--- src/rtl/bcd_pkg.sv ---
// bcd_pkg: shared states, widths and the decimal priority encoder for the BCD key path.
package bcd_pkg;
  localparam int NUM_DIGITS = 10;
  localparam int BCD_W = 4;
  typedef enum logic [1:0] {IDLE, DEBOUNCE, PRESENT, RELEASE} state_t;
  function automatic logic [BCD_W-1:0] prio_encode(input logic [NUM_DIGITS-1:0] v);
    logic [BCD_W-1:0] c;
    c = '0;
    for (int i = 0; i < NUM_DIGITS; i++)
      if (v[i]) c = BCD_W'(i);
    return c;
  endfunction
endpackage

--- src/rtl/key_sync.sv ---
// key_sync: 2-flop synchronizer; resets to all-ones so active-low lines read as released.
module key_sync #(
  parameter int W = 10
) (
  input  logic         clk,
  input  logic         rst,
  input  logic [W-1:0] d,
  output logic [W-1:0] q
);
  logic [W-1:0] meta;
  always_ff @(posedge clk) begin
    if (rst) begin
      meta <= '1;
      q    <= '1;
    end else begin
      meta <= d;
      q    <= meta;
    end
  end
endmodule

--- src/rtl/decimal_key_encoder.sv ---
// decimal_key_encoder: debounced one-of-ten to BCD priority encoder, one handshake per press.
module decimal_key_encoder
  import bcd_pkg::*;
#(
  parameter int DEBOUNCE_CYCLES = 4
) (
  input  logic                  clk,
  input  logic                  rst,
  input  logic [NUM_DIGITS-1:0] key_n,
  output logic [BCD_W-1:0]      bcd,
  output logic                  valid,
  input  logic                  ready,
  output logic                  multi,
  output logic                  busy
);
  localparam int CW = $clog2(DEBOUNCE_CYCLES + 1);
  localparam logic [CW-1:0] DC = CW'(DEBOUNCE_CYCLES);
  localparam logic [CW-1:0] ONE = CW'(1);
  logic [NUM_DIGITS-1:0] key_s;
  logic [NUM_DIGITS-1:0] pressed;
  logic [BCD_W-1:0]      code;
  logic [BCD_W-1:0]      cand;
  logic [CW-1:0]         cnt;
  logic                  any;
  logic                  many;
  state_t                state;
  key_sync #(.W(NUM_DIGITS)) u_sync (.clk(clk), .rst(rst), .d(key_n), .q(key_s));
  always_comb begin
    pressed = ~key_s;
    any     = |pressed;
    many    = (pressed & (pressed - NUM_DIGITS'(1))) != '0;
    code    = prio_encode(pressed);
  end
  assign busy = state != IDLE;
  // cnt only advances while below DC, so it saturates rather than wrapping
  always_ff @(posedge clk) begin
    if (rst) begin
      state <= IDLE;
      cnt   <= '0;
      cand  <= '0;
      bcd   <= '0;
      valid <= 1'b0;
      multi <= 1'b0;
    end else begin
      case (state)
        IDLE: if (any) begin
          cand <= code;
          cnt  <= ONE;
          if (DEBOUNCE_CYCLES == 1) begin
            bcd   <= code;
            multi <= many;
            valid <= 1'b1;
            state <= PRESENT;
          end else state <= DEBOUNCE;
        end
        DEBOUNCE: if (!any) begin
          cnt   <= '0;
          state <= IDLE;
        end else if (code != cand) begin
          cand <= code;
          cnt  <= ONE;
        end else if (cnt + ONE >= DC) begin
          cnt   <= DC;
          bcd   <= cand;
          multi <= many;
          valid <= 1'b1;
          state <= PRESENT;
        end else cnt <= cnt + ONE;
        PRESENT: if (ready) begin
          valid <= 1'b0;
          cnt   <= '0;
          state <= RELEASE;
        end
        RELEASE: if (any) cnt <= '0;
        else if (cnt + ONE >= DC) begin
          cnt   <= '0;
          state <= IDLE;
        end else cnt <= cnt + ONE;
        default: state <= IDLE;
      endcase
    end
  end
endmodule

--- config.mk ---
export PLATFORM = ihp-sg13g2
export DESIGN_NAME = decimal_key_encoder
export DESIGN_NICKNAME = d
export VERILOG_FILES = /design/src/rtl/bcd_pkg.sv /design/src/rtl/key_sync.sv /design/src/rtl/decimal_key_encoder.sv
export SDC_FILE = /design/constraint.sdc
export NUM_CORES = 1
export LEC_CHECK = 0
export BUFFER_PORTS_ARGS = -buffer_cell sg13g2_buf_1
export CELL_PAD_IN_SITES_DETAIL_PLACEMENT = 0
export CELL_PAD_IN_SITES_GLOBAL_PLACEMENT = 2
export CORE_ASPECT_RATIO = 1.5
export CORE_MARGIN = 24
export CORE_UTILIZATION = 42
export DETAILED_ROUTE_END_ITERATION = 12
export HOLD_SLACK_MARGIN = 0.03
export MAX_ROUTING_LAYER = Metal4
export PLACE_DENSITY = 0.83
export RECOVER_POWER = 50
export SLEW_MARGIN = 20
export SYNTH_ARGS = -nofsm -noshare
export SYNTH_HDL_FRONTEND = slang
export SYNTH_HIERARCHICAL = 1
export SYNTH_SLANG_ARGS = --single-unit
--- constraint.sdc ---
create_clock -name clk -period 3.6 [get_ports clk]
set_clock_uncertainty 0.05 [all_clocks]
set_input_delay 0.36 -clock clk [delete_from_list [all_inputs] [get_ports clk]]
set_output_delay 0.36 -clock clk [all_outputs]
set_load 0.05 [all_outputs]
### Word-level counts from Yosys, hierarchy flattened

Index checks and enable logic that the tools add are counted.

| word-level totals | value |
|---|---|
| register bits after elaboration | 35 |
| input port bits | 13 |
| output and inout bits | 7 |
| logic and storage cells | 73 |

| cells by class | value |
|---|---|
| add/sub/neg operators | 2 |
| order comparisons | 1 |
| eq/ne operators | 14 |
| muxes and demuxes | 34 |
| bitwise logic cells | 3 |
| reductions and logical operators | 11 |

Operators by type and width:

| kind | number |
|---|---|
| two-way mux 4 bit | 11 |
| two-way mux 3 bit | 7 |
| inequality test 2 bit, second input constant | 8 |
| two-way mux 2 bit | 7 |
| case mux 3 bit (4 select lines) | 1 |
| AND 10 bit | 1 |
| inverter 10 bit | 1 |
| nonzero test 10 bit | 1 |
| OR reduction 10 bit | 1 |
| subtractor 10 x 1 -> 10 bit, second input constant | 1 |
| case mux 2 bit (4 select lines) | 1 |
| case mux 4 bit (2 select lines) | 1 |
| AND reduction 4 bit | 2 |
| inequality test 3 bit, second input constant | 2 |
| AND reduction 6 bit | 1 |
| nonzero test 2 bit | 3 |
| two-way mux 1 bit | 5 |
| AND reduction 5 bit | 1 |
| equality test 2 bit, second input constant | 2 |
| inequality test 4 bit | 1 |
| adder 3 x 1 -> 3 bit, second input constant | 1 |
| greater-or-equal comparator 3 bit, second input constant | 1 |
| equality test 2 x 1 -> 1 bit, second input constant | 1 |
| logical NOT 2 bit | 1 |
| 3 further kinds | 3 |

### Logic depth before layout (Yosys ltp)

Gate-level depths: netlist of the first run.

| logic depth | value |
|---|---|
| word-level depth | 14 |
| gate-level depth with buffers | 6 |
| gate-level depth less buffers | 6 |

### Modules after synthesis

Netlist of the first run, hierarchy kept.

Modules (own cells, without submodules):

| module | times used | cells an instance | area each (µm²) |
|---|---|---|---|
| decimal_key_encoder | 1 | 144 | 1997.5 |
| key_sync | 1 | 43 | 1215.6 |

### Worst setup path after synthesis of the first run

OpenSTA, ideal clock, no wires.

| timing | value |
|---|---|
| path kind | reg-to-reg |
| start | register u_sync.q[7] |
| end | register bcd[2] |
| arrival time | 1.379 ns |
| data required time | 3.428 ns |
| setup slack | 2.049 ns |
| cell stages (with the launch flop) | 7 |
| cells stage by stage | dfrbpq_1 > nand4_1 > xor2_1 > or3_1 > o21ai_1 > and4_1 > mux2_1 |

| between the ends | value |
|---|---|
| cells in the longest elaborated chain, start to end | 7 |
| elaborated cells between the ends (all ways) | 8 |
| classes of those cells | 1 x eq/ne; 3 x mux; 2 x bitwise; 2 x reduce/logical |

RTL lines:

| what | RTL line | text |
|---|---|---|
| start, declared | key_sync.sv:8 | `output logic [W-1:0] q` |
| start signal, assigned | key_sync.sv:17 | `q <= meta;` |
| inverter 10 bit * | decimal_key_encoder.sv:29 | `pressed = ~key_s;` |
| two-way mux 4 bit (3 in series) | bcd_pkg.sv:10 | `if (v[i]) c = BCD_W'(i);` |
| inequality test 4 bit | decimal_key_encoder.sv:59 | `end else if (code != cand) begin` |
| inverter 1 bit (no source line) | - |  |
| AND reduction 4 bit (no source line) * | - |  |
| end signal, assigned | decimal_key_encoder.sv:50 | `bcd <= code;` |
| end signal, assigned | decimal_key_encoder.sv:64 | `bcd <= cand;` |
| end, declared | decimal_key_encoder.sv:10 | `output logic [BCD_W-1:0] bcd,` |

Mark *: on every way between the ends. The rest lies on a longest branch, timed or not.
A chain may end at the register's enable or synchronous reset.

### Worst setup path in the final report of the first run

| timing | value |
|---|---|
| start | register u_sync.q[7] |
| end | register multi |

| between the ends | value |
|---|---|
| cells in the longest elaborated chain, start to end | 7 |
| elaborated cells between the ends (all ways) | 11 |
| classes of those cells | 1 x add/sub; 1 x eq/ne; 3 x mux; 3 x bitwise; 3 x reduce/logical |

RTL lines:

| what | RTL line | text |
|---|---|---|
| inverter 10 bit * | decimal_key_encoder.sv:29 |  |
| parallel branches: the longest is 6 deep, another holds subtractor 10 x 1 -> 10 bit | - |  |
| end signal, assigned | decimal_key_encoder.sv:51 | `multi <= many;` |
| end signal, assigned | decimal_key_encoder.sv:65 | `multi <= many;` |
| end, declared | decimal_key_encoder.sv:13 | `output logic multi,` |

Every way passes the cells marked *.

==> flow_metrics.tcl, run 1 <==
set metrics [dict create \
    cts-root-buf "buf_4" \
    relSlewSlack 0.803 \
    nWellTaps 0 \
    worst_pin_slew_ns 0.493 \
    area_growth_pct 16.1 \
    irDropWorstVdd_uv 4390 \
    grt-ovfl-total 0 \
    cap_violations 0 \
    drive_gt1_frac 0.0353 \
    netlist.area_leader.share 0.534 \
    die_h_um 155 \
    synth_common_cells "dfrbpq_1, or2_1, nor2_1" \
    cts_tree "built" \
    status "completed" \
    synth_cells 187 \
    clockBufferDepth 2 \
    max_freq_ghz 0.554 \
    postRouteAntennaNets 0 \
    grt_pass1_vias 1416 \
    hold_path_class "flip-flop to flip-flop" \
    synth_seq_cells 35 \
    yosysTopAreaCell "dfrbpq_1" \
    cts_setup_buffers 0 \
    cts_sinks 35 \
    antenna_found_initial 0 \
    row_count 27 \
    dpl.cell_count 241 \
    synth.avg_cell_area_sq_um 17.2 \
    period_share 0.502 \
    clk_latency_ns 0.22 \
    dp_hpwl_mm 4.27 \
    via_per_inst 5.39 \
    start_kind "flip-flop" \
    path_max_fanout 7 \
    ys_seq_area_frac 0.534 \
    path_class "flip-flop to flip-flop" \
    ctsResizeCount 0 \
    drc 0 \
    finalSetupViolations 0 \
    initial_core_util 0.443 \
    ios 20 \
    p_leak_nw 230 \
    synthXorXnorAreaFrac 0.0181 \
    ys_warn_count 4 \
    routed_wirelength_mm 5.34 \
    synthSimpleGateAreaFrac 0.243 \
    place.gp.congestion 0.589 \
    diodes 0 \
    post-route-util 0.515 \
    core_sq_mm 0.00725 \
    finalHoldViolations 0 \
    pre_cts_ws_ns 1.83 \
    synthTopCellsByArea "dfrbpq_1, or2_1, mux2_1, a21oi_1, o21ai_1" \
    synth_comb_area_leader "simple AND/OR/NAND/NOR gates" \
    synthMuxAreaShare 0.0508 \
    dieArea_sq_mm 0.0185 \
    nets 265 \
    cts_buffers 9 \
    power_density_mw_per_mm2 214 \
    finalSetupTns_ns 0 \
    cts_max_level 3 \
    wl_per_cell_um 21.0 \
    rsz0062_at_grt "no" \
    synth_flop_cell "dfrbpq_1" \
    grt_pass1_wl_mm 8.91 \
    slew_viol_final 0 \
    grt_max_degree 9 \
    dr_total_vias 1374 \
    placement.io_buffers 19 \
    syn_area_sq_mm 0.00321 \
    ys_types 25 \
    grt.total_usage 0.0634 \
    critPathArrivalTime_ns 1.86 \
    drt_iter0_markers 93 \
    path_clk_slew_ns 0.04 \
    fin_cells 255 \
    setup.worst_path.end_class "flip-flop" \
    synthMostInstantiatedCell "dfrbpq_1" \
    synth_compound_area_frac 0.115 \
    holdBufCountCts 0 \
    hold_slack_ns 0.229 \
    period_needed_ns 1.81 \
    drv_fanout 0 \
    finalWorstSetupSlack_ns 1.79 \
    die_x_um 119 \
    required_ns 3.65 \
    dr.pass1.iters 4 \
]
==> power breakdown <==
part	switching, W	internal, W
Combinational	0.0000466	0.0000313
Sequential	0.00000892	0.000524
Clock	0.0000910	0.0000956
==> cell families after synthesis <==
group | after synthesis
and+or+nand+nor | 88
xor gates and xnor gates | 4
buffers and inverters | 13
DFF | 35
muxes | 9
other | 2
AOI/OAI and AO/OA | 36
==> per-layer routing <==
layer / routed length [um] / vias to the layer above / track usage
Metal1: - / 769 / -
Metal2: 3150 / 563 / 0.135
Metal3: 1920 / 42 / 0.0562
Metal4: 273 / 0 / 0.00153
Metal5: 0 / - / -
==> worst max-delay path, stage by stage, from the launching register on <==
cell and delay (ns):
dfrbpq_1 0.23, nand4_1 0.28, xor2_1 0.17, or3_1 0.18, o21ai_1 0.27, nand4_1 0.30, mux2_1 0.20
==> per-stage QoR <==
step	total power (W)	instance area (sq um)
floorplan	0.000596	3450
global placement	0.000614	3570
detailed placement	0.000615	3570
CTS	0.000807	3730
global route	0.000839	3730
finish	0.000797	3730
==> registers in the layout (all words and copies together) (netlist names) <==
signal,count
multi,1
bcd,4
u_sync/meta,10
state,2
u_sync/q,10
cnt,3
valid,1
cand,4
==> cell usage in the layout, fill, tap and decap left out, types with 9 or more instances in the layout <==
master and n:
a21oi_1 12, mux2_1 9, buf_1 25, o21ai_1 12
or2_1 21, nand2_1 13, tiehi 35, dfrbpq_1 35
nor3_1 10, buf_4 9, nor2_1 14, inv_1 14
==> cell type report <==
cell class / instances / area, sq um
Tie cell: 35 / 254
Clock inverter: 5 / 27.2
Multi-Input combinational cell: 137 / 1370
Fill cell: 443 / 3520
Clock buffer: 9 / 131
Timing Repair Buffer: 25 / 181
Inverter: 9 / 49.0
Sequential cell: 35 / 1710
==> path summary, 6_finish.rpt <==
kind                            cells past startpoint                      to                      start  slack (ns)
worst max-delay path                                6      multi$_SDFFE_PP0P_     u_sync/q[7]$_SDFF_PP1_        1.79
worst min-delay path                                1  u_sync/q[2]$_SDFF_PP1_  u_sync/meta[2]$_SDFF_PP1_        0.23
worst max register to register                      6      multi$_SDFFE_PP0P_     u_sync/q[7]$_SDFF_PP1_        1.79
worst min register to register                      1  u_sync/q[2]$_SDFF_PP1_  u_sync/meta[2]$_SDFF_PP1_        0.23
(Power assumes the default switching activity.)
==> inputs of run 2 (changes only) <==
CORE_UTILIZATION = 39   (was 42)
PLACE_DENSITY = 0.77   (was 0.83)
clock period = 1.7 ns   (was 3.6 ns; I/O delays follow)
==> run 2 against run 1 <==
Sequential power is 110% higher. Critical endpoint is now bcd[0]$_SDFFE_PP0P_. Non-clock buffer count is 8 higher. Flip-flop and latch count stayed put. Setup slack worse by 1.6 ns. Register-to-register slack worse by 1.6 ns. Die area is 4.9% higher. Global-route usage is 0.53 points lower. Via count is 5.8% higher.
==> flow_metrics.tcl, run 2 (synthesized netlist as in run 1, its figures left out) <==
set metrics [dict create \
    status "completed" \
    cts_buffers 9 \
    period_share 0.875 \
    required_ns 1.76 \
    slew_viol_final 0 \
    final_cell_mix "dfrbpq_1, tiehi, buf_1" \
    nWellTaps 0 \
    drt_iter0_markers 70 \
    finalHoldViolations 0 \
    ios 20 \
    routed_wirelength_mm 5.51 \
    grt_pass1_wl_mm 8.91 \
    critPathArrivalTime_ns 1.55 \
    antenna_found_initial 0 \
    cts_tree "built" \
    cap_violations 0 \
    grt.total_usage 0.0582 \
    grt_pass1_vias 1379 \
    cp_cell_sequence "nand4_1, xor2_1, or3_1, o21ai_1, and4_1, mux2_1" \
    power_w 0.00170 \
    cts_setup_buffers 0 \
    drive_gt1_frac 0.0380 \
    diodes 0 \
    grt-ovfl-total 0 \
    finalSetupTns_ns 0 \
    top_layer "Metal4" \
    cp_num_buf_inv 0 \
    drv_fanout 0 \
    grt_max_degree 9 \
    rsz0062_at_grt "no" \
    area_growth_pct 18.1 \
    irDropWorstVdd_uv 2650 \
    initial_core_util 0.411 \
    ctsResizeCount 0 \
    holdBufCountCts 0 \
    cts_sinks 35 \
    start_kind "flip-flop" \
    max_freq_ghz 0.672 \
    routed-wl-metal4_um 117 \
    placement.io_buffers 19 \
    via_per_inst 5.53 \
    dieArea_sq_mm 0.0194 \
    path_class "flip-flop to flip-flop" \
    dr_total_vias 1454 \
    clockBufferDepth 2 \
    post-route-util 0.485 \
    p_leak_nw 261 \
    core_sq_mm 0.00782 \
    dr.pass1.iters 4 \
    setup.worst_path.end_class "flip-flop" \
    die_x_um 122 \
    finalSetupViolations 0 \
    period_needed_ns 1.49 \
    worst_pin_slew_ns 0.246 \
    die_h_um 159 \
    place.gp.congestion 0.561 \
    power_density_mw_per_mm2 447 \
    clk_latency_ns 0.22 \
    relSlewSlack 0.902 \
    path_max_fanout 5 \
    cp_slowest_cell "and4_1" \
    row_count 28 \
    path_clk_slew_ns 0.04 \
    drc 0 \
    hold_path_class "input port to flip-flop" \
    metal3_length_mm 2.02 \
    cpPeakStageDelay_ns 0.26 \
    dp_hpwl_mm 4.41 \
    reg_top3 "u_sync/meta x10, u_sync/q x10" \
    cts-root-buf "buf_4" \
    cts_max_level 3 \
    postRouteAntennaNets 0 \
    path_delay_family "simple AND/OR/NAND/NOR gates" \
    wl_per_cell_um 21.0 \
    nets 273 \
    wl_metal2_mm 3.37 \
]
-- run 2: cell count changes in the layout (fill, tap and decap cells not counted), sizes merged --
| cell | before | now |
|---|---|---|
| buf | 34 | 42 |
-- run 2: path summary, 6_finish.rpt --
check                             from                        end  slack, ns  depth (start not counted)
max             u_sync/q[4]$_SDFF_PP1_        bcd[0]$_SDFFE_PP0P_       0.21                          6
min                           key_n[6]  u_sync/meta[6]$_SDFF_PP1_       0.06                          2
max reg2reg     u_sync/q[4]$_SDFF_PP1_        bcd[0]$_SDFFE_PP0P_       0.21                          6
min reg2reg  u_sync/meta[4]$_SDFF_PP1_     u_sync/q[4]$_SDFF_PP1_       0.23                          1
-- run 2: cell type report --
| cell class | instances | area [sq um] |
|---|---|---|
| clock buffers | 9 | 131 |
| multi-input cells | 137 | 1370 |
| tie cells | 35 | 254 |
| inverters | 9 | 49.0 |
| flip-flops and latches | 35 | 1710 |
| clock inverters | 5 | 27.2 |
| repair buffers | 33 | 247 |
| fillers | 496 | 4030 |
-- run 2: routing by layer --
| metal | up-vias | GRT usage |
|---|---|---|
| Metal5 | - | - |
| Metal4 | 0 | 0 |
| Metal3 | 23 | 0.0535 |
| Metal2 | 642 | 0.122 |
| Metal1 | 789 | - |
-- run 2: power breakdown --
group,total (W),internal [W],switching [W]
Clock,0.000394,0.000202,0.000191
Sequential,0.00113,0.00111,0.0000188
Combinational,0.000175,0.0000712,0.000104
-- run 2: through the flow --
| step | instances | worst slack [ns] | cell area [sq um] | hold slack, ns |
|---|---|---|---|---|
| 2_1_floorplan | 220 | 0.149 | 3450 | 0.216 |
| 3_5_place_dp | 248 | 0.164 | 3630 | 0.222 |
| 5_1_grt | 263 | 0.0980 | 3800 | 0.0352 |
| 4_1_cts | 262 | 0.155 | 3780 | 0.0443 |
| 3_3_place_gp | 248 | 0.216 | 3630 | 0.219 |
| 6_report | 263 | 0.213 | 3800 | 0.0573 |
==> inputs of run 3 (changes only) <==
ABC_AREA = 1   (was unset)
GPL_TIMING_DRIVEN = 0   (was unset)
PLACE_DENSITY = 0.78   (was 0.77)
==> run 3 against run 2 <==
Combinational power is 8% lower. Via count is 14% lower. Worst hold slack worse by 0.0090 ns. Sequential share of layout area is 0.75 points higher. Clock power is 1% higher. Power hardly changed. Highest routed layer unchanged. Register-to-register slack better by 0.07 ns. Die area is 1.0% higher. Largest power group unchanged. Non-clock buffer count is 8 lower. Sequential power hardly changed. Critical path depth is 3 higher.
==> flow_metrics.tcl, run 3 <==
set metrics [dict create \
    ys_types 27 \
    netSwitchingFraction 0.188 \
    top_layer "Metal4" \
    place.gp.congestion 0.544 \
    synthTopCellsByArea "dfrbpq_1, nand2_2, inv_1, nand2_1, nor2_1" \
    drt_iter0_markers 63 \
    ys_seq_area_frac 0.525 \
    holdBufCountCts 0 \
    power_density_mw_per_mm2 454 \
    yosysTopAreaCell "dfrbpq_1" \
    worst_pin_slew_ns 0.260 \
    multi_input_comb_area_sq_mm 0.00120 \
    grt.total_usage 0.0506 \
    start_kind "flip-flop" \
    synthMostInstantiatedCell "dfrbpq_1" \
    rr_startpoint "u_sync/q[9]$_SDFF_PP1_" \
    finalSetupViolations 0 \
    cp_cell_sequence "nand2_2, a21oi_1, xor2_1, nor3_2, nand3_1, nor2b_2, inv_4, nor2_2, nor3_2" \
    initial_core_util 0.415 \
    path_class "flip-flop to flip-flop" \
    combPwrFrac 0.095 \
    finalSetupTns_ns 0 \
    min_from "key_n[6]" \
    grt_max_degree 9 \
    antenna_found_initial 0 \
    rsz0062_at_grt "no" \
    postRouteAntennaNets 0 \
    relSlewSlack 0.896 \
    grt_pass1_wl_mm 7.73 \
    die_h_um 160 \
    critPathArrivalTime_ns 1.47 \
    area_growth_pct 14.4 \
    synth_common_cells "dfrbpq_1, inv_1, nand2_2" \
    setup.worst_path.end_class "flip-flop" \
    dr_total_vias 1245 \
    p_clk_frac 0.234 \
    period_share 0.833 \
    seq_area_sq_mm 0.00171 \
    nets 282 \
    via_per_inst 4.58 \
    ys_warn_count 4 \
    required_ns 1.75 \
    routed_wirelength_mm 4.64 \
    layout_commonest_cell "inv_1" \
    cts_max_level 3 \
    path_max_fanout 7 \
    die_x_um 123 \
    clk_latency_ns 0.23 \
    synth.avg_cell_area_sq_um 16.1 \
    path_clk_slew_ns 0.04 \
    cts_tree "built" \
    hold_path_class "input port to flip-flop" \
    core_sq_mm 0.00787 \
    ctsResizeCount 0 \
    drc 0 \
    cts_sinks 35 \
    routed-wl-metal4_um 46 \
    metal3_length_mm 1.64 \
    synth_seq_cells 35 \
    crit_start "u_sync/q[9]$_SDFF_PP1_" \
    crit_top_cell "nor3_2" \
    post-route-util 0.474 \
    reg_top3 "u_sync/meta x10, u_sync/q x10" \
    netlist.area_leader.share 0.525 \
    max_freq_ghz 0.706 \
    pwr-share-seq 0.670 \
    grt-ovfl-total 0 \
    cpPeakStageDelay_ns 0.23 \
    placement.io_buffers 19 \
    irDropWorstVdd_uv 2830 \
    cts_setup_buffers 0 \
    cts-root-buf "buf_4" \
    drv_fanout 0 \
    syn_area_sq_mm 0.00326 \
    clockBufferDepth 2 \
    dp_hpwl_mm 3.69 \
    period_needed_ns 1.42 \
    final_cell_mix "inv_1, dfrbpq_1, tiehi" \
    diodes 0 \
    num-fill-cells 494 \
    p_leak_nw 272 \
    grt_pass1_vias 1263 \
    nWellTaps 0 \
    ios 20 \
    cap_violations 0 \
    status "completed" \
    cts_buffers 9 \
    wl_per_cell_um 17.1 \
    synth_flop_cell "dfrbpq_1" \
    dieArea_sq_mm 0.0196 \
    synth_cells 203 \
    dr.pass1.iters 4 \
    finalHoldViolations 0 \
    power.internal_w 0.00138 \
    power_switching_w 0.000319 \
    row_count 28 \
    drive_gt1_frac 0.199 \
    wl_metal2_mm 2.96 \
    slew_viol_final 0 \
    cp_slowest_cell "dfrbpq_1" \
]
run 3: cell types whose count changed in the layout (fill, tap and decap cells not counted), sizes merged, moves of 6 or more:
cell	delta
nand2	+39
inv	+28
or2	-20
nor2	+13
buf	-9
mux2	-9
nor2b	-6
run 3: layout make-up:
| class | count | area share |
|---|---|---|
| sequential | 35 | 0.459 |
| tie | 35 | 0.0680 |
| clock inverter | 5 | 0.00729 |
| inverter | 37 | 0.0569 |
| timing repair buffer | 22 | 0.0428 |
| multi-input combinational | 126 | 0.323 |
| clock buffer | 9 | 0.0350 |
| buffer | 3 | 0.00826 |
run 3: power groups by stage:
| stage | Combinational (W) | Clock, W | Sequential (W) |
|---|---|---|---|
| final | 0.000161 | 0.000398 | 0.00114 |
| after global routing | 0.000186 | 0.000457 | 0.00114 |
| after CTS | 0.000173 | 0.000415 | 0.00114 |
| after global placement | 0.000171 | 0 | 0.00115 |
| after detailed placement | 0.000172 | 0 | 0.00115 |
| after floorplan | 0.000135 | 0 | 0.00114 |
run 3: worst max-delay path, delay by kind of cell (launching register included):
family | cells | cell delay (ns)
compound gates | 1 | 0.13
flops | 1 | 0.23
buf+inv | 1 | 0.09
xor+xnor | 1 | 0.10
simple gates | 6 | 0.69
run 3: logic make-up after synthesis:
logic type             after synthesis  share of synthesized area
AO/OA/AOI/OAI                       17                     0.0472
XOR/XNOR                             4                     0.0178
buffers and inverters               40                     0.0989
flip-flops                          35                      0.525
other                                2                    0.00445
AND/OR/NAND/NOR                    105                      0.306
run 3: routing by layer:
layer	up-vias	global-route usage
Metal5	-	-
Metal4	0	0
Metal3	8	0.0471
Metal2	494	0.106
Metal1	743	-
run 3: path summary, 6_finish.rpt:
check / depth (start not counted) / to / slack (ns)
max: 9 / bcd[1]$_SDFFE_PP0P_ / 0.28
min: 3 / u_sync/meta[6]$_SDFF_PP1_ / 0.05
max reg2reg: 9 / bcd[1]$_SDFFE_PP0P_ / 0.28
min reg2reg: 2 / u_sync/q[8]$_SDFF_PP1_ / 0.22
run 3: per-stage QoR:
step	hold slack (ns)	total power (W)	area (sq um)	std cells	worst slack [ns]
5_1_grt	0.0317	0.00178	3730	272	0.0962
6_report	0.0483	0.00170	3730	272	0.283
2_1_floorplan	0.176	0.00128	3500	236	0.487
4_1_cts	0.0405	0.00173	3820	272	0.243
3_3_place_gp	0.208	0.00132	3640	255	0.260
3_5_place_dp	0.211	0.00132	3660	258	0.260
